==> config.mk <==
export PLATFORM = asap7
export DESIGN_NAME = median_window_ctrl
export DESIGN_NICKNAME = d
export VERILOG_FILES = /design/src/rtl/median_window_ctrl_pkg.sv /design/src/rtl/median_window_ctrl_edge_det.sv /design/src/rtl/median_window_ctrl.sv
export SDC_FILE = /design/constraint.sdc
export NUM_CORES = 1
export LEC_CHECK = 0
export ABC_AREA = 1
export BUFFER_PORTS_ARGS = -buffer_cell BUFx2_ASAP7_75t_R
export CAP_MARGIN = 0
export CORE_AREA = 1 1 10.5 10.7
export CORNER = BC
export DETAILED_ROUTE_END_ITERATION = 8
export DIE_AREA = 0 0 11.5 11.7
export PLACE_DENSITY = 0.92
export SLEW_MARGIN = 20
export SYNTH_ARGS = -nofsm -noshare
export SYNTH_HDL_FRONTEND = slang
export SYNTH_SLANG_ARGS = --single-unit
==> constraint.sdc <==
# times in ps, capacitances in fF
create_clock -name clk -period 265 [get_ports clk]
set_clock_uncertainty 20 [all_clocks]
set_input_delay 0 -clock clk [delete_from_list [all_inputs] [get_ports clk]]
set_output_delay 0 -clock clk [all_outputs]
set_load 10 [all_outputs]
==> src/rtl/median_window_ctrl_pkg.sv <==
// Shared definitions for the 5x5 median window controller: FSM states and
// line/window geometry constants.
package median_pkg;

   typedef enum logic [1:0] {
      WAIT_FRAME = 2'd0,
      MEASURE    = 2'd1,
      RUN        = 2'd2
   } state_t;

   // Shortest line accepted as a frame's reference length.
   localparam int MIN_LINE = 8;
   localparam int WIN      = 5;

endpackage

==> src/rtl/median_window_ctrl_edge_det.sv <==
// Registered rise/fall detector: compares the live input with its value
// from the previous clock.
module edge_det (
   input  logic clk,
   input  logic rst,
   input  logic i_sig,
   output logic o_rise,
   output logic o_fall
);

   logic r_prev;

   always_ff @(posedge clk) begin
      if (rst) r_prev <= 1'b0;
      else     r_prev <= i_sig;
   end

   assign o_rise = i_sig & ~r_prev;
   assign o_fall = ~i_sig & r_prev;

endmodule

==> src/rtl/median_window_ctrl.sv <==
// Timing controller for a 5x5 median filter: measures the line length at
// frame start, tracks pixel position and flags when the window is populated.
module median_window_ctrl #(
   parameter int BRAM_SIZE_W = 13,
   parameter int Y_SIZE_W    = 12,
   parameter int WIN         = 5
) (
   input  logic                   clk,
   input  logic                   rst,
   input  logic                   de_in,
   input  logic                   vsync_in,
   output logic                   line_ce,
   output logic [BRAM_SIZE_W-1:0] h_size,
   output logic [BRAM_SIZE_W-1:0] x_pos,
   output logic [Y_SIZE_W-1:0]    y_pos,
   output logic                   win_valid,
   output logic                   size_err,
   output median_pkg::state_t     dbg_state
);
   import median_pkg::*;

   localparam logic [BRAM_SIZE_W-1:0] LEN_MAX  = {BRAM_SIZE_W{1'b1}};
   localparam logic [BRAM_SIZE_W-1:0] LEN_ONE  = BRAM_SIZE_W'(1);
   localparam logic [BRAM_SIZE_W-1:0] LEN_MIN  = BRAM_SIZE_W'(MIN_LINE);
   localparam logic [BRAM_SIZE_W-1:0] X_FIRST  = BRAM_SIZE_W'(WIN - 1);
   localparam logic [Y_SIZE_W-1:0]    Y_MAX    = {Y_SIZE_W{1'b1}};
   localparam logic [Y_SIZE_W-1:0]    Y_ONE    = Y_SIZE_W'(1);
   localparam logic [Y_SIZE_W-1:0]    Y_FIRST  = Y_SIZE_W'(WIN - 1);

   state_t                 r_state;
   state_t                 w_state_next;
   logic [BRAM_SIZE_W-1:0] r_len;
   logic [BRAM_SIZE_W-1:0] r_h_size;
   logic [BRAM_SIZE_W-1:0] r_x_pos;
   logic [Y_SIZE_W-1:0]    r_y_pos;
   logic                   r_win_valid;
   logic                   r_size_err;
   logic                   r_line_ok;
   logic                   w_de_rise;
   logic                   w_de_fall;
   logic                   w_vs_rise;
   logic                   w_vs_fall_unused;
   logic                   w_pix;
   logic                   w_fall_ok;
   logic                   w_meas_sat;
   logic                   w_set_err;
   logic                   w_load_h;

   edge_det u_de_edge (
      .clk    (clk),
      .rst    (rst),
      .i_sig  (de_in),
      .o_rise (w_de_rise),
      .o_fall (w_de_fall)
   );

   // Only the start of vsync matters; its end carries no meaning here.
   edge_det u_vs_edge (
      .clk    (clk),
      .rst    (rst),
      .i_sig  (vsync_in),
      .o_rise (w_vs_rise),
      .o_fall (w_vs_fall_unused)
   );

   // A line counts only if its rising de edge was seen after frame start,
   // so a line cut by vsync (or by reset) is never measured or checked.
   assign w_pix      = de_in && (r_line_ok || w_de_rise) && (r_state != WAIT_FRAME);
   assign w_fall_ok  = w_de_fall && r_line_ok;
   assign w_meas_sat = (r_state == MEASURE) && w_pix && (r_len == LEN_MAX - LEN_ONE);

   always_ff @(posedge clk) begin
      if (rst) r_state <= WAIT_FRAME;
      else     r_state <= w_state_next;
   end

   always_comb begin
      w_state_next = r_state;
      w_set_err    = 1'b0;
      w_load_h     = 1'b0;
      if (w_vs_rise) begin
         w_state_next = MEASURE;
      end else begin
         case (r_state)
            MEASURE: begin
               if (w_meas_sat) begin
                  w_set_err    = 1'b1;
                  w_state_next = WAIT_FRAME;
               end else if (w_fall_ok) begin
                  w_load_h = 1'b1;
                  if (r_len < LEN_MIN) begin
                     w_set_err    = 1'b1;
                     w_state_next = WAIT_FRAME;
                  end else begin
                     w_state_next = RUN;
                  end
               end
            end
            RUN: begin
               if (w_fall_ok && (r_len != r_h_size)) w_set_err = 1'b1;
            end
            default: ;
         endcase
      end
   end

   always_ff @(posedge clk) begin
      if (rst) begin
         r_len       <= '0;
         r_h_size    <= '0;
         r_x_pos     <= '0;
         r_y_pos     <= '0;
         r_size_err  <= 1'b0;
         r_line_ok   <= 1'b0;
         r_win_valid <= 1'b0;
      end else begin
         r_win_valid <= !w_vs_rise && w_pix && (r_state == RUN) &&
                        (r_x_pos >= X_FIRST) && (r_y_pos >= Y_FIRST) &&
                        !r_size_err && !w_set_err;
         if (w_vs_rise) begin
            r_len      <= '0;
            r_x_pos    <= '0;
            r_y_pos    <= '0;
            r_size_err <= 1'b0;
            r_line_ok  <= 1'b0;
         end else if (r_state == WAIT_FRAME) begin
            r_len     <= '0;
            r_x_pos   <= '0;
            r_y_pos   <= '0;
            r_line_ok <= 1'b0;
         end else begin
            if (w_set_err) r_size_err <= 1'b1;
            if (w_load_h)  r_h_size   <= r_len;
            if (w_de_rise)      r_line_ok <= 1'b1;
            else if (w_de_fall) r_line_ok <= 1'b0;
            if (w_pix) begin
               r_x_pos <= r_x_pos + LEN_ONE;
               if (r_len != LEN_MAX) r_len <= r_len + LEN_ONE;
            end else if (w_fall_ok) begin
               r_x_pos <= '0;
               r_len   <= '0;
               if (r_y_pos != Y_MAX) r_y_pos <= r_y_pos + Y_ONE;
            end
         end
      end
   end

   assign line_ce   = de_in && (r_state != WAIT_FRAME);
   assign h_size    = r_h_size;
   assign x_pos     = r_x_pos;
   assign y_pos     = r_y_pos;
   assign win_valid = r_win_valid;
   assign size_err  = r_size_err;
   assign dbg_state = r_state;

endmodule
==> asap7_excerpts/config.mk <==
# Some lines of asap7/config.mk
# A value set with ?= is a default, which the design's own settings replace.
export DONT_USE_CELLS          = *x1p*_ASAP7* *xp*_ASAP7*
export DONT_USE_CELLS          += SDF* ICG*
export PLACE_DENSITY ?= 0.60
export MIN_ROUTING_LAYER       ?= M2
export MIN_CLK_ROUTING_LAYER   ?= M4
export MAX_ROUTING_LAYER       ?= M7
==> asap7_excerpts/tech.lef <==
# Some lines of asap7/lef/asap7_tech_1x_201209.lef
LAYER M1
  TYPE ROUTING ;
  DIRECTION VERTICAL ;
  PITCH 0.036 ;
  WIDTH 0.018 ;
END M1
LAYER M2
  TYPE ROUTING ;
  DIRECTION HORIZONTAL ;
  WIDTH 0.018 ;
  PITCH 0.045 0.036 ;
END M2
LAYER M3
  TYPE ROUTING ;
  DIRECTION VERTICAL ;
  PITCH 0.036 ;
  WIDTH 0.018 ;
END M3
LAYER M4
  TYPE ROUTING ;
  DIRECTION HORIZONTAL ;
  PITCH 0.048 ;
  WIDTH 0.024 ;
END M4
LAYER M5
  TYPE ROUTING ;
  DIRECTION VERTICAL ;
  PITCH 0.048 ;
  WIDTH 0.024 ;
END M5
LAYER M6
  TYPE ROUTING ;
  DIRECTION HORIZONTAL ;
  PITCH 0.064 ;
  WIDTH 0.032 ;
END M6
LAYER M7
  TYPE ROUTING ;
  DIRECTION VERTICAL ;
  PITCH 0.064 ;
  WIDTH 0.032 ;
  TYPE ROUTING ;
  DIRECTION VERTICAL ;
END M7
# Some lines of asap7/lef/asap7sc7p5t_28_R_1x_220121a.lef
SITE asap7sc7p5t
  CLASS CORE ;
  SIZE 0.054 BY 0.270 ;
END asap7sc7p5t
==> asap7_excerpts/setRC.tcl <==
# Some lines of asap7/setRC.tcl
# Resistance in kohm and capacitance in fF, per um of wire. Final timing uses extracted values instead.
set_layer_rc -layer M2 -resistance 4.62311E-02 -capacitance 1.84542E-01
set_layer_rc -layer M3 -resistance 3.63251E-02 -capacitance 1.53955E-01
set_layer_rc -layer M4 -resistance 2.03083E-02 -capacitance 1.89434E-01
set_layer_rc -layer M5 -resistance 1.93005E-02 -capacitance 1.71593E-01
set_layer_rc -layer M6 -resistance 1.18619E-02 -capacitance 1.76146E-01
set_layer_rc -layer M7 -resistance 1.25311E-02 -capacitance 1.47030E-01
set_wire_rc -signal -resistance 3.23151E-02 -capacitance 1.73323E-01
set_wire_rc -clock -resistance 5.13971E-02 -capacitance 1.44549E-01
==> asap7_excerpts/cells.lib <==
/* An excerpt, not the whole library; the values are those that the flow read. It holds, for a
   selection of cell families, the type with the most instances after synthesis of the first run.
   Some cells of the worst setup path after layout of the first run are included. Delay tables are
   given for some arcs of that path, cut to the rows and columns near its slews and loads. The other
   tables are samples, cut to their first index points. Units and nominal conditions, the same in
   each file, are given once. Other cells, attributes and tables are omitted. */
/* asap7/lib/NLDM/asap7sc7p5t_AO_RVT_FF_nldm_211120.lib.gz */
library (asap7sc7p5t_AO_RVT_FF_nldm_211120) {
  delay_model : table_lookup;
  capacitive_load_unit (1,ff);
  leakage_power_unit : "1pW";
  time_unit : "1ps";
  voltage_unit : "1V";
  nom_temperature : 0;
  nom_voltage : 0.77;
  operating_conditions (PVT_0P77V_0C) {
    process : 1;
    temperature : 0;
    voltage : 0.77;
  }
  lu_table_template (delay_template_7x7_x1) {
    variable_1 : input_net_transition;
    variable_2 : total_output_net_capacitance;
  }
  cell (AOI21x1_ASAP7_75t_R) {
    area : 0.11664;
    pin (Y) {
      direction : output;
      function : "(!A1 * !B) + (!A2 * !B)";
      timing () {
        related_pin : "A2";
        timing_sense : negative_unate;
        timing_type : combinational;
        cell_rise (delay_template_7x7_x1) {
          index_1 ("5, 10, 20, 40");
          index_2 ("0.72, 1.44, 2.88, 5.76, 11.52");
          values ( \
            "7.57595, 9.43794, 13.1391, 20.4504, 35.0378", \
            "8.77546, 10.6628, 14.3608, 21.6687, 36.3202", \
            "10.5845, 12.7651, 16.7629, 24.143, 38.7732", \
            "13.1869, 15.8286, 20.4805, 28.7235, 43.594" \
          );
        }
      }
    }
    pin (A1) {
      direction : input;
      capacitance : 1.23979;
    }
    pin (A2) {
      direction : input;
      capacitance : 1.08977;
    }
    pin (B) {
      direction : input;
      capacitance : 1.24162;
    }
  }
}
/* asap7/lib/NLDM/asap7sc7p5t_INVBUF_RVT_FF_nldm_220122.lib.gz */
library (asap7sc7p5t_INVBUF_RVT_FF_nldm_211120) {
  cell (INVx1_ASAP7_75t_R) {
    area : 0.04374;
    leakage_power () {
      value : 32.6162;
    }
    pin (Y) {
      direction : output;
      function : "!A";
    }
    pin (A) {
      direction : input;
      capacitance : 0.683716;
    }
  }
}
/* asap7/lib/NLDM/asap7sc7p5t_SIMPLE_RVT_FF_nldm_211120.lib.gz */
library (asap7sc7p5t_SIMPLE_RVT_FF_nldm_250407) {
  lu_table_template (delay_template_7x7) {
    variable_1 : input_net_transition;
    variable_2 : total_output_net_capacitance;
  }
  power_lut_template (power_template_7x7) {
    variable_1 : input_transition_time;
    variable_2 : total_output_net_capacitance;
  }
  cell (NAND2x1_ASAP7_75t_R) {
    area : 0.08748;
    cell_leakage_power : 73.0228;
    leakage_power () {
      value : 73.0228;
    }
    pin (Y) {
      direction : output;
      function : "(!A) + (!B)";
      timing () {
        related_pin : "B";
        timing_sense : negative_unate;
        timing_type : combinational;
        cell_fall (delay_template_7x7) {
          index_1 ("40, 80");
          index_2 ("0.72, 1.44");
          values ( \
            "9.01385, 12.2779", \
            "10.4924, 14.7092" \
          );
        }
      }
      internal_power () {
        related_pin : "B";
        rise_power (power_template_7x7) {
          index_1 ("5, 10");
          index_2 ("0.72, 1.44");
          values ( \
            "0.258992, 0.283162", \
            "0.236216, 0.257186" \
          );
        }
      }
    }
    pin (A) {
      direction : input;
      capacitance : 1.07898;
    }
    pin (B) {
      direction : input;
      capacitance : 1.08055;
    }
  }
  cell (NOR2x1_ASAP7_75t_R) {
    area : 0.08748;
    pin (Y) {
      direction : output;
      function : "(!A * !B)";
      timing () {
        related_pin : "B";
        timing_sense : negative_unate;
        timing_type : combinational;
        cell_fall (delay_template_7x7) {
          index_1 ("10, 20");
          index_2 ("0.72, 1.44, 2.88");
          values ( \
            "7.09374, 9.07232, 12.5792", \
            "8.81029, 11.4265, 15.6103" \
          );
        }
      }
    }
    pin (A) {
      direction : input;
      capacitance : 1.08944;
    }
    pin (B) {
      direction : input;
      capacitance : 1.10419;
    }
  }
  cell (NOR2x2_ASAP7_75t_R) {
    area : 0.1458;
    pin (Y) {
      direction : output;
      function : "(!A * !B)";
      timing () {
        related_pin : "B";
        timing_sense : negative_unate;
        timing_type : combinational;
        cell_fall (delay_template_7x7) {
          index_1 ("10, 20, 40");
          index_2 ("2.88, 5.76");
          values ( \
            "9.18673, 12.7118", \
            "11.553, 15.7468", \
            "14.6501, 20.1329" \
          );
        }
      }
    }
    pin (A) {
      direction : input;
      capacitance : 2.10831;
    }
    pin (B) {
      direction : input;
      capacitance : 2.22658;
    }
  }
}
/* asap7/lib/NLDM/asap7sc7p5t_SEQ_RVT_FF_nldm_220123.lib */
library (asap7sc7p5t_SEQ_RVT_FF_nldm_220123) {
  lu_table_template (delay_template_7x7) {
    variable_1 : input_net_transition;
    variable_2 : total_output_net_capacitance;
  }
  power_lut_template (passive_power_template_7x1) {
    variable_1 : input_transition_time;
  }
  cell (DFFHQNx1_ASAP7_75t_R) {
    area : 0.2916;
    leakage_power () {
      value : 150.698;
    }
    pin (QN) {
      direction : output;
      function : "IQN";
      timing () {
        related_pin : "CLK";
        timing_sense : non_unate;
        timing_type : rising_edge;
        cell_rise (delay_template_7x7) {
          index_1 ("20, 40, 80");
          index_2 ("1.44, 2.88, 5.76");
          values ( \
            "41.225, 46.6707, 55.7888", \
            "44.9369, 50.3807, 59.4977", \
            "49.7606, 55.2055, 64.3239" \
          );
        }
      }
    }
    pin (CLK) {
      direction : input;
      capacitance : 0.52201;
      internal_power () {
        when : "(!D * !QN)";
        fall_power (passive_power_template_7x1) {
          index_1 ("5, 10");
          values ( \
            "0.729938, 0.724046" \
          );
        }
      }
    }
    pin (D) {
      direction : input;
      capacitance : 0.62135;
    }
    ff (IQN,IQNN) {
      clocked_on : "CLK";
      next_state : "!D";
    }
  }
}
After elaboration in Yosys (flattened, before gate mapping)
Index checks and enable logic that the tools add are counted.
W data, S select, Z words.
{"block": "word_totals", "output_inout_bits": 43, "in_bits": 4, "elab_cells": 86, "ff_bits": 58}
{"block": "classes", "n_bitwise": 9, "add_sub_neg": 3, "magnitude_cmp": 3, "n_mux": 21, "eq_ne": 7, "reduce_logical": 32}
{"op": "$mux W13", "n": 4}
{"op": "$add A13 B1 Y13 const B", "n": 2}
{"op": "$eq A13 B13 Y1 const B", "n": 1}
{"op": "$ge A13 B3 Y1 const B", "n": 1}
{"op": "$logic_and A1 B1 Y1", "n": 13}
{"op": "$lt A13 B4 Y1 const B", "n": 1}
{"op": "$mux W1", "n": 13}
{"op": "$ne A13 B13 Y1", "n": 1}
{"op": "$ne A13 B13 Y1 const B", "n": 1}
{"op": "$add A12 B1 Y12 const B", "n": 1}
{"op": "$ge A12 B3 Y1 const B", "n": 1}
{"op": "$ne A12 B12 Y1 const B", "n": 1}
{"op": "$reduce_bool A2 Y1", "n": 5}
{"op": "$reduce_and A2 Y1", "n": 4}
{"op": "$mux W2", "n": 3}
{"op": "$not A1 Y1", "n": 6}
{"op": "$reduce_and A3 Y1", "n": 2}
{"op": "$and A1 B1 Y1", "n": 3}
{"op": "$logic_not A1 Y1", "n": 3}
{"op": "$reduce_bool A3 Y1", "n": 1}
{"op": "$reduce_or A3 Y1", "n": 1}
{"op": "$eq A2 B1 Y1 const B", "n": 1}
{"op": "$eq A2 B2 Y1 const B", "n": 1}
{"op": "$logic_not A2 Y1", "n": 1}
{"op": "other kinds (4)", "n": 4}

Longest topological paths before layout
Gate-level depths: netlist of the first run.
{"block": "depth", "word_depth": 12, "mapped_depth": 9}

By module
A second synthesis of the first run with hierarchy kept.
{"block": "unflattened", "hier_cells": 457, "area_unflattened_um2": 55.579}
{"module": "median_window_ctrl", "area_each_um2": 54.121, "instances": 1, "cells_each": 447}
{"module": "edge_det", "area_each_um2": 0.729, "instances": 2, "cells_each": 5}

Least setup slack after synthesis of the first run
No wires, ideal clock.
{"block": "synth_timing", "path_kind": "flip-flop to flip-flop", "startpoint": "register r_state[0], in the netlist dbg_state[0]", "endpoint": "register r_len[1]", "setup_slack_ps": 32.8, "path_stages_with_launch": 9, "n_path_buf": 1, "arrival_ps": 197.0, "path_cell_list": "DFFHQNx1 > NAND2x2 > AND2x4 > NAND2x2 > AOI21x1 > NOR2x2 > BUFx6f > OAI21x1 > AND3x2"}
{"block": "synth_between", "elab_chain_len": 4, "elab_cells_between_ends": 8, "classes_between": "eq/ne: 1; mux: 1; reduce/logical: 6"}
{"element": "start: declaration", "line": "median_window_ctrl.sv:30", "source": "state_t r_state;"}
{"element": "start signal: assignment", "line": "median_window_ctrl.sv:74", "source": "else r_state <= w_state_next;"}
{"element": "$reduce_bool A2 Y1", "line": "median_window_ctrl.sv:68", "source": "assign w_pix = de_in && (r_line_ok || w_de_rise) && (r_state != WAIT_FRAME);"}
{"element": "$logic_and A1 B1 Y1", "line": "median_window_ctrl.sv:68"}
{"element": "$ne A2 B1 Y1 (no source line) / $reduce_bool A2 Y1 (equally long branches)"}
{"element": "$reduce_and A2 Y1 (no source line)"}
{"element": "end signal: assignment", "line": "median_window_ctrl.sv:138", "source": "if (r_len != LEN_MAX) r_len <= r_len + LEN_ONE;"}
{"element": "end: declaration", "line": "median_window_ctrl.sv:32", "source": "logic [BRAM_SIZE_W-1:0] r_len;"}
Parallel ways exist; a longest one is shown, timed or not.
A chain may end at the register's enable or synchronous reset.

Worst setup path after layout of the first run
{"block": "layout_timing", "startpoint": "register r_y_pos[0], in the netlist y_pos[0]", "endpoint": "register r_y_pos[7], in the netlist y_pos[7]"}
{"block": "layout_between", "elab_chain_len": 2, "elab_cells_between_ends": 3, "classes_between": "add/sub: 1; eq/ne: 1; reduce/logical: 1"}
{"element": "start: declaration", "line": "median_window_ctrl.sv:35", "source": "logic [Y_SIZE_W-1:0] r_y_pos;"}
{"element": "start signal: assignment", "line": "median_window_ctrl.sv:142", "source": "if (r_y_pos != Y_MAX) r_y_pos <= r_y_pos + Y_ONE;"}
{"element": "branches (longest 2 deep; another with $add A12 B1 Y12)"}
Parallel ways; which one is timed is not known.

Cells and area after synthesis of the first run, for the excerpt's cell types
{"lib_cell": "INVx1", "n": 67, "area_um2": 2.931}
{"lib_cell": "NAND2x1", "n": 60, "area_um2": 5.249}
{"lib_cell": "DFFHQNx1", "n": 58, "area_um2": 16.913}
{"lib_cell": "NOR2x1", "n": 49, "area_um2": 4.287}
{"lib_cell": "AOI21x1", "n": 24, "area_um2": 2.799}
{"lib_cell": "NOR2x2", "n": 4, "area_um2": 0.583}
{"lib_cell": "types not in the excerpt (26)", "n": 163, "area_um2": 18.706}
{"lib_cell": "total", "n": 425, "area_um2": 51.467}

Cell delays on the worst setup path of the routed design of the first run
Loads are pin plus wire capacitance. Wire resistance can move a delay away from a plain table lookup.
{"block": "layout_path_start", "path_kind": "flip-flop to flip-flop", "launch_clock_arrival_ps": 44.7}
{"lib_cell": "DFFHQNx1", "pins": "CLK to QN", "edge_in_out": "rise to rise", "input_wire_delay_ps": 0.0, "in_slew_ps": 22.1, "load_cap_fF": 5.21, "arc_delay_ps": 54.3}
{"lib_cell": "NOR2x2", "pins": "A to Y", "edge_in_out": "rise to fall", "input_wire_delay_ps": 0.3, "in_slew_ps": 40.2, "load_cap_fF": 3.28, "arc_delay_ps": 17.5}
{"lib_cell": "NAND3x1", "pins": "A to Y", "edge_in_out": "fall to rise", "input_wire_delay_ps": 0.2, "in_slew_ps": 19.4, "load_cap_fF": 4.60, "arc_delay_ps": 22.5}
{"lib_cell": "NOR2x2", "pins": "B to Y", "edge_in_out": "rise to fall", "input_wire_delay_ps": 0.4, "in_slew_ps": 37.9, "load_cap_fF": 3.51, "arc_delay_ps": 15.4}
{"lib_cell": "NAND2x2", "pins": "B to Y", "edge_in_out": "fall to rise", "input_wire_delay_ps": 0.2, "in_slew_ps": 18.3, "load_cap_fF": 3.79, "arc_delay_ps": 13.8}
{"lib_cell": "NOR2x1", "pins": "B to Y", "edge_in_out": "rise to fall", "input_wire_delay_ps": 0.3, "in_slew_ps": 18.8, "load_cap_fF": 1.98, "arc_delay_ps": 12.6}
{"lib_cell": "AOI21x1", "pins": "A2 to Y", "edge_in_out": "fall to rise", "input_wire_delay_ps": 0.1, "in_slew_ps": 21.4, "load_cap_fF": 11.22, "arc_delay_ps": 37.6}
{"lib_cell": "NAND2x1", "pins": "B to Y", "edge_in_out": "rise to fall", "input_wire_delay_ps": 1.6, "in_slew_ps": 73.8, "load_cap_fF": 1.18, "arc_delay_ps": 12.8}
{"lib_cell": "AOI21x1", "pins": "A2 to Y", "edge_in_out": "fall to rise", "input_wire_delay_ps": 0.1, "in_slew_ps": 19.1, "load_cap_fF": 0.84, "arc_delay_ps": 10.8}
{"block": "layout_path_end", "arrival_ps": 245.3, "t_required_ps": 278.2, "setup_slack_ps": 32.9}

==> results of run 1 <==
## worst max-delay path by stage
stage                          end  slack [ps]  depth (start not counted)         start
after floorplan           r_len[1]          33                          8  dbg_state[0]
after global placement    y_pos[0]          38                          8      y_pos[0]
after detailed placement  y_pos[0]          33                          8      y_pos[0]
after CTS                 y_pos[7]          33                          8      y_pos[0]
after global routing      y_pos[7]          24                          8      y_pos[0]
final                     y_pos[7]          33                          8      y_pos[0]
## final cells by class
type / count / area, µm² / area share
multi-input combinational: 282 / 30.1 / 0.507
tap: 70 / 2.04 / 0.0344
clock buffer: 14 / 1.75 / 0.0295
timing repair buffer: 69 / 5.13 / 0.0864
clock inverter: 2 / 0.146 / 0.00245
inverter: 73 / 3.28 / 0.0552
sequential: 58 / 16.9 / 0.285
## critical path: cells and delay by family (launching register included)
| kind | cells | cell delay, ps |
|---|---|---|
| DFF | 1 | 54 |
| AOI/OAI and AO/OA | 2 | 48 |
| and+or+nand+nor | 6 | 95 |
## timing repair
item                                    4_1_cts  5_1_grt
endpoints found under the hold margin        33        0
hold buffers                                 16        0
endpoints found under the setup margin        0        0
## power by group
| group | total (mW) | switching [mW] | internal (mW) |
|---|---|---|---|
| clock | 0.294 | 0.131 | 0.163 |
| sequential | 0.330 | 0.00173 | 0.329 |
| combinational | 0.0419 | 0.0266 | 0.0153 |
## state kept, by name (all words and copies together), names as in the netlist
register          count
x_pos                13
u_vs_edge.r_prev      1
size_err              1
u_de_edge.r_prev      1
r_len                13
dbg_state             2
win_valid             1
r_line_ok             1
h_size               13
y_pos                12
## metrics by stage
stage	cells	setup WS (ps)	utilization	hold slack [ps]	total power [mW]
4_1_cts	568	32.6	0.665	4.26	0.667
3_5_place_dp	536	33.1	0.631	-9.03	0.380
5_1_grt	568	24.3	0.665	4.45	0.680
6_report	568	32.9	0.665	6.01	0.666
3_3_place_gp	536	38.4	0.631	-8.92	0.380
2_1_floorplan	425	32.8	-	-25.3	0.375
## metal layers
layer / GRT usage / wire (µm)
M5: 0.0303 / 31
M6: 0 / 0
M4: 0.0250 / 87
M2: 0.203 / 358
M7: 0 / 0
M3: 0.186 / 463
## synthesized netlist by cell type (12+ instances only)
library cell   n  area share
AO21x1        13       0.022
AOI21x1       24       0.054
AND2x2        17       0.029
NOR2x1        49       0.083
OA211x2       14       0.032
DFFHQNx1      58        0.33
AND3x1        12       0.020
OAI21x1       18       0.041
XOR2x2        16       0.050
OA21x2        12       0.024
INVx1         67       0.057
NAND2x1       60        0.10
## cells by family after synthesis
family / Yosys count
flops: 58
buf+inv: 85
fa+ha+maj: 1
xor+xnor: 23
simple gates: 174
compound gates: 84
==> flow_summary.toml, run 1 <==
[placed_design]
gp_congestion = 0.560
dp_hpwl_um = 717
port_buffers = 46
place_area_um2 = 56.3

[cells_and_area]
final_area_um2 = 59.4
final_common_cell = "BUFx2"
layout.nets = 497
antenna_cells = 0
num-fill-cells = 416
drive_gt1_frac = 0.345
area_growth_pct = 15.4
final_cell_mix = "BUFx2, INVx1, NAND2x1, DFFHQNx1, NOR2x1"

[power_and_ir_drop]
p_leak_nw = 38.4
ir_drop_mv = 4.40
p_per_area_nw_per_um2 = 11200

[critical_path]
critPathMaxFanout = 9
worstPathRequired_ps = 278
slowest_stage = "DFFHQNx1"
timing.rr.end = "y_pos[7]"
cp-start-kind = "register"
critical_path.cell_chain = "NOR2x2 -> NAND3x1 -> NOR2x2 -> NAND2x2 -> NOR2x1 -> AOI21x1 -> NAND2x1 -> AOI21x1"
cp-end-kind = "register"
crit_type = "reg -> reg"
arrival_ps = 245
ff2ff_setup_slack_ps = 33
reg2reg_from = "y_pos[0]"
rr_worst_depth = 8
slowest_delay_ps = 54

[grt]
grt_pass1_vias = 3624
grt_max_degree = 27
grt_overflow = 0
grt_use_total = 0.0913
grt_pass1_wl_um = 1630

[status]
status = "completed"

[timing]
fin_crit_ps = 232
setup_viol = 0
period_share = 0.876
hold_viol_final = 0
grt_setup_unrepaired = "no"
slew_violations = 0
finalSetupTns_ps = 0
max_freq_mhz = 4310
tightest_slew_ps = 99.0
slew-limit-headroom = 0.691

[hold_path]
hp-class = "in -> reg"
holdCritStartpoint = "vsync_in"
holdPathStages = 7
holdPathEnd = "u_vs_edge.r_prev"

[die]
chipWidth_um = 11.5
rows = 35
start_util = 0.576
die-area_um2 = 135
io_pins = 47
fp.dieH_um = 11.7
core_area_um2 = 89.3

[synth]
synth_ff_type = "DFFHQNx1"
seq_area_frac_synth = 0.329
synth_compound_area_frac = 0.182
syn-num-nets = 429
synth_comb_area_leader = "simple AND/OR/NAND/NOR gates"
yosysWarnings = 1
synth_cell_types = 32
synthCells = 425
synth_fa_ha_area_frac = 0.00255
syn-cell-area_um2 = 51.5
synth-seq-cells = 58
synth_xor_area_frac = 0.0717
syn_area_per_cell_um2 = 0.121
synth-simple-area-share = 0.329
synthArstFlopShare = 0

[route]
vias_per_cell = 6.38
drc = 0
antenna_left = 0
wirelength_um = 940
dr_total_vias = 3626
drt_iter0_markers = 63
dr.pass1.iters = 4
wl_per_cell_um = 1.65

[clock_network]
cts_resized = 0
cts_max_level = 3
clkSinkCount = 58
root_buffer = "BUFx2"
clk_pin_slew_ps = 22
cts_tree = "built"
cts-buffers-inserted = 9
clk_path_buf_depth = 2
clock_latency_ps = 46
cts_setup_buffers = 0

[flow_run]
drv_cap = 0
Power figures use the tool's default switching activity.
==> inputs of run 2 (changes only) <==
Settings changed: CORE_AREA 1 1 10.5 10.7 to 1 1 11.7 11.9, CTS_BUF_LIST set to BUFx8_ASAP7_75t_R BUFx16f_ASAP7_75t_R, DIE_AREA 0 0 11.5 11.7 to 0 0 12.7 12.9, PLACE_DENSITY 0.92 to 0.78.
==> run 2 against run 1 <==
Routed wire length fell by 1.7%. Combinational power decreased by 4%. First-iteration DRC count down 32%. Cell area up 0.61%. Die area up 22%. Utilization shrank 14 points. Worst hold slack worse by 4.8 ps. Total power increased by 6.5%. Non-clock buffer count is 5 lower. Critical endpoint is now r_len[8]. Highest routed layer unchanged.
==> flow_summary.toml, run 2 (synthesis gave the netlist of run 1 again) <==
[clock_network]
cts-buffers-inserted = 9
clk_pin_slew_ps = 11
cts_max_level = 3
clk_path_buf_depth = 2
clkSinkCount = 58
clock_latency_ps = 40
root_buffer = "BUFx8"
cts_tree = "built"

[critical_path]
critPathMaxFanout = 12
ff2ff_setup_slack_ps = 31
arrival_ps = 248
timing.rr.end = "r_len[8]"
crit_type = "reg -> reg"
reg2reg_from = "r_len[2]"
rr_worst_depth = 7
cp-start-kind = "register"
cp-end-kind = "register"
worstPathRequired_ps = 280

[die]
die-area_um2 = 164
rows = 40
fp.dieH_um = 12.9
start_util = 0.448
chipWidth_um = 12.7
core_area_um2 = 115
io_pins = 47

[route]
drc = 0
dr.pass1.iters = 3
vias_per_cell = 6.16
antenna_left = 0
dr_total_vias = 3530
wl_per_cell_um = 1.61
wirelength_um = 924
drt_iter0_markers = 43

[power_and_ir_drop]
p_sw_frac = 0.219
comb_power_share = 0.057
p_leak_nw = 38.5
total_power_mw = 0.709
ir_drop_mv = 4.25
power_frac_seq = 0.471
p_switching_mw = 0.156
pwr-share-clk = 0.473
internal-power_mw = 0.554
p_per_area_nw_per_um2 = 11900

[timing]
fin_crit_ps = 234
finalSetupTns_ps = 0
slew-limit-headroom = 0.714
hold_viol_final = 0
grt_setup_unrepaired = "no"
hold_slack_ps = 1.16
tightest_slew_ps = 91.5
setup_viol = 0
period_share = 0.882
slew_violations = 0
max_freq_mhz = 4280

[placed_design]
gp_congestion = 0.571
dp_hpwl_um = 696
place_area_um2 = 56.5
port_buffers = 46

[hold_path]
holdCritStartpoint = "de_in"
holdPathStages = 5
hp-class = "in -> reg"
holdPathEnd = "r_len[0]"

[cells_and_area]
drive_gt1_frac = 0.335
area_growth_pct = 16.1
final_cell_mix = "INVx1, NAND2x1, BUFx2, DFFHQNx1, NOR2x1"
antenna_cells = 0
final_area_um2 = 59.8
final_common_cell = "INVx1"
layout.nets = 492

[grt]
grt_overflow = 0
grt_max_degree = 27
grt_pass1_wl_um = 1550
grt_use_total = 0.0712
grt_pass1_vias = 3433

[flow_run]
drv_cap = 0

[status]
status = "completed"
[run 2: changes by cell type in the layout (fill, tap and decap cells not counted), sizes merged]
cell	before	now
INV	75	77
BUF	83	76
[run 2: per-stage QoR]
stage | cells | utilization | setup slack, ps
floorplan | 425 | - | 32.8
global placement | 544 | 0.492 | 36.0
detailed placement | 544 | 0.492 | 30.9
CTS | 573 | 0.520 | 33.1
global route | 573 | 0.520 | 24.0
finish | 573 | 0.520 | 31.4
[run 2: power groups by stage]
stage / sequential, mW / combinational [mW] / clock, mW
finish: 0.334 / 0.0401 / 0.335
global route: 0.334 / 0.0419 / 0.348
CTS: 0.334 / 0.0402 / 0.338
detailed placement: 0.344 / 0.0358 / 0
global placement: 0.344 / 0.0355 / 0
floorplan: 0.344 / 0.0310 / 0
[run 2: layer usage]
metal | up-vias | GRT usage | routed length [µm] | part of all wire
M5 | 0 | 0.0162 | 22 | 0.024
M6 | 0 | 0 | 0 | 0
M7 | - | 0 | 0 | 0
M2 | 1876 | 0.155 | 377 | 0.41
M3 | 142 | 0.148 | 459 | 0.50
M4 | 39 | 0.0260 | 65 | 0.070
M1 | 1473 | - | - | -
[run 2: critical path, stage by stage (launching register included)]
cell and delay [ps]:
DFFHQNx1 52, NOR2x1 23, NAND2x2 17, NOR2x1 18, AOI21x1 26, NOR2x2 29, AND2x2 24, OA21x2 16
[run 2: repair_timing]
action,CTS,global route
hold buffers,13,0
hold endpoints to repair,13,0
gates resized for setup,0,0
setup buffers,0,0
[run 2: worst max-delay path by stage]
stage                 startpoint        to  cells after the start
global route            r_len[2]  r_len[8]                      7
floorplan           dbg_state[0]  r_len[1]                      8
CTS                     y_pos[0]  y_pos[7]                      8
detailed placement  dbg_state[0]  r_len[1]                      7
finish                  r_len[2]  r_len[8]                      7
global placement    dbg_state[0]  r_len[1]                      7
[run 2: area by class of cell]
| class | count | area [µm²] |
|---|---|---|
| multi-input cells | 282 | 30.1 |
| repair buffers | 64 | 4.80 |
| clock buffers | 12 | 2.10 |
| clock inverters | 4 | 0.204 |
| flip-flops and latches | 58 | 16.9 |
| well taps | 80 | 2.33 |
| fillers | 589 | 55.1 |
| inverters | 73 | 3.28 |
==> inputs of run 3 (changes only) <==
Settings changed: SETUP_SLACK_MARGIN set to 40.0.
==> run 3 against run 2 <==
Flip-flop and latch count unchanged. Routed wire length up 2.7%. Total power grew 3.7%. Critical path depth did not move. Cell area increased by 1.4%. Via count up 1.7%. Combinational power is 4% higher. First-iteration DRC count down 9.3%. Clock power up 7.5%. Critical path type unchanged. Largest cell class unchanged.
==> flow_summary.toml, run 3 (synthesis gave the netlist of run 1 again) <==
[timing]
tightest_slew_ps = 93.8
grt_setup_unrepaired = "no"
slew_violations = 0
postLayoutSetupSlackWorst_ps = 47.7
hold_viol_final = 0
finalSetupTns_ps = 0
fin_crit_ps = 217
slew-limit-headroom = 0.707
period_share = 0.820
setup_viol = 0
hold_slack_ps = 1.92
max_freq_mhz = 4600

[die]
io_pins = 47
core_area_um2 = 115
start_util = 0.448
rows = 40
chipWidth_um = 12.7
die-area_um2 = 164
fp.dieH_um = 12.9

[critical_path]
crit_type = "reg -> reg"
critPathCapture = "r_len[8]"
critPathTopFamily = "simple AND/OR/NAND/NOR gates"
arrival_ps = 232
slowest_stage = "DFFHQNx2"
crit_top_cell = "NAND2x2"
reg2reg_from = "dbg_state[0]"
timing.rr.end = "r_len[8]"
critPathMaxFanout = 12
cp-start-kind = "register"
rr_worst_depth = 7
critical_path.cell_chain = "NAND2x2 -> AND2x4 -> NAND2x2 -> AOI21x1 -> NOR2x2 -> AND2x2 -> OA21x2"
startpoint = "dbg_state[0]"
worstPathRequired_ps = 280
slowest_delay_ps = 53
cp.depth = 7
path_buf_inv = 0
cp-end-kind = "register"
ff2ff_setup_slack_ps = 48

[flow_run]
drv_cap = 0

[placed_design]
port_buffers = 46
gp_congestion = 0.521
dp_hpwl_um = 719
place_ws_ps = 33.0
placed_cells = 544

[power_and_ir_drop]
ir_drop_mv = 6.45
power_frac_seq = 0.454
p_leak_nw = 39.4
p_sw_frac = 0.221
total_power_mw = 0.736
p_switching_mw = 0.163
pwr-share-clk = 0.489
internal-power_mw = 0.573
p_per_area_nw_per_um2 = 12100
comb_power_share = 0.056

[grt]
grt_pass1_vias = 3464
grt_overflow = 0
grt_pass1_wl_um = 1600
grt_max_degree = 27
grt_use_total = 0.0746

[clock_network]
clock_latency_ps = 41
root_buffer = "BUFx8"
cts_max_level = 3
clk_pin_slew_ps = 11
cts-buffers-inserted = 9
clkSinkCount = 58
cts_tree = "built"
clk_path_buf_depth = 2

[status]
status = "completed"

[cells_and_area]
final_cell_mix = "INVx1, BUFx2, NAND2x1, DFFHQNx1, NOR2x1"
seqCellArea_um2 = 17.0
area_growth_pct = 17.7
num-fill-cells = 608
layout.cells.non_filler = 577
layout.nets = 496
antenna_cells = 0
final_common_cell = "INVx1"
drive_gt1_frac = 0.356
multi_input_area_um2 = 30.3

[route]
dr.pass1.iters = 3
wl_per_cell_um = 1.64
dr_total_vias = 3589
wirelength_um = 949
vias_per_cell = 6.22
wl_m3_um = 457
drt_iter0_markers = 39
drc = 0
drt-m2-wl_um = 386
antenna_left = 0
dr_wl_m4_um = 72

[hold_path]
hp-class = "in -> reg"
[run 3: worst min path at each step]
| stage | startpoint | endpoint | slack (ps) | cells after the start |
|---|---|---|---|---|
| after CTS | de_in | r_line_ok | 2 | 6 |
| final | de_in | r_line_ok | 2 | 6 |
| after detailed placement | rst | dbg_state[0] | -7 | 2 |
| after floorplan | rst | dbg_state[0] | -24 | 1 |
| after global routing | de_in | r_line_ok | 3 | 6 |
| after global placement | rst | dbg_state[0] | -7 | 2 |
[run 3: power by group through the flow]
stage                     Clock [mW]  Sequential (mW)  Combinational, mW
after global routing           0.377            0.334             0.0436
after floorplan                    0            0.344             0.0310
after detailed placement           0            0.344             0.0360
after global placement             0            0.344             0.0357
after CTS                      0.365            0.334             0.0414
final                          0.360            0.334             0.0416
[run 3: timing repair]
| action | in CTS | in global routing |
|---|---|---|
| hold buffers | 15 | 0 |
| resized for setup | 1 | 2 |
| setup buffers | 1 | 1 |
| pin swaps | 0 | 1 |
| hold endpoints to repair | 12 | 0 |
| endpoints found under the setup margin | 6 | 11 |
| cloned | 0 | 0 |
[run 3: layout make-up]
| cell class | count | area share |
|---|---|---|
| timing repair buffer | 68 | 0.0854 |
| tap | 80 | 0.0385 |
| clock buffer | 12 | 0.0371 |
| sequential | 58 | 0.280 |
| multi-input combinational | 282 | 0.501 |
| inverter | 73 | 0.0542 |
| clock inverter | 4 | 0.00409 |
[run 3: per-layer routing]
metal	part of all wire	track usage	vias up
M7	0	0	-
M6	0	0	0
M5	0.034	0.0273	0
M4	0.076	0.0224	34
M3	0.48	0.149	142
M2	0.41	0.165	1933
M1	-	-	1480
[run 3: through the flow]
| step | util | area [µm²] |
|---|---|---|
| 2_1_floorplan | - | 51.6 |
| 3_3_place_gp | 0.493 | 56.7 |
| 3_5_place_dp | 0.493 | 56.7 |
| 4_1_cts | 0.525 | 60.4 |
| 5_1_grt | 0.527 | 60.6 |
| 6_report | 0.527 | 60.6 |
[run 3: worst register-to-register path, stage delays in order, from the launching register on]
cell and delay [ps]:
DFFHQNx2 53, NAND2x2 18, AND2x4 17, NAND2x2 17, AOI21x1 23, NOR2x2 25, AND2x2 24, OA21x2 16
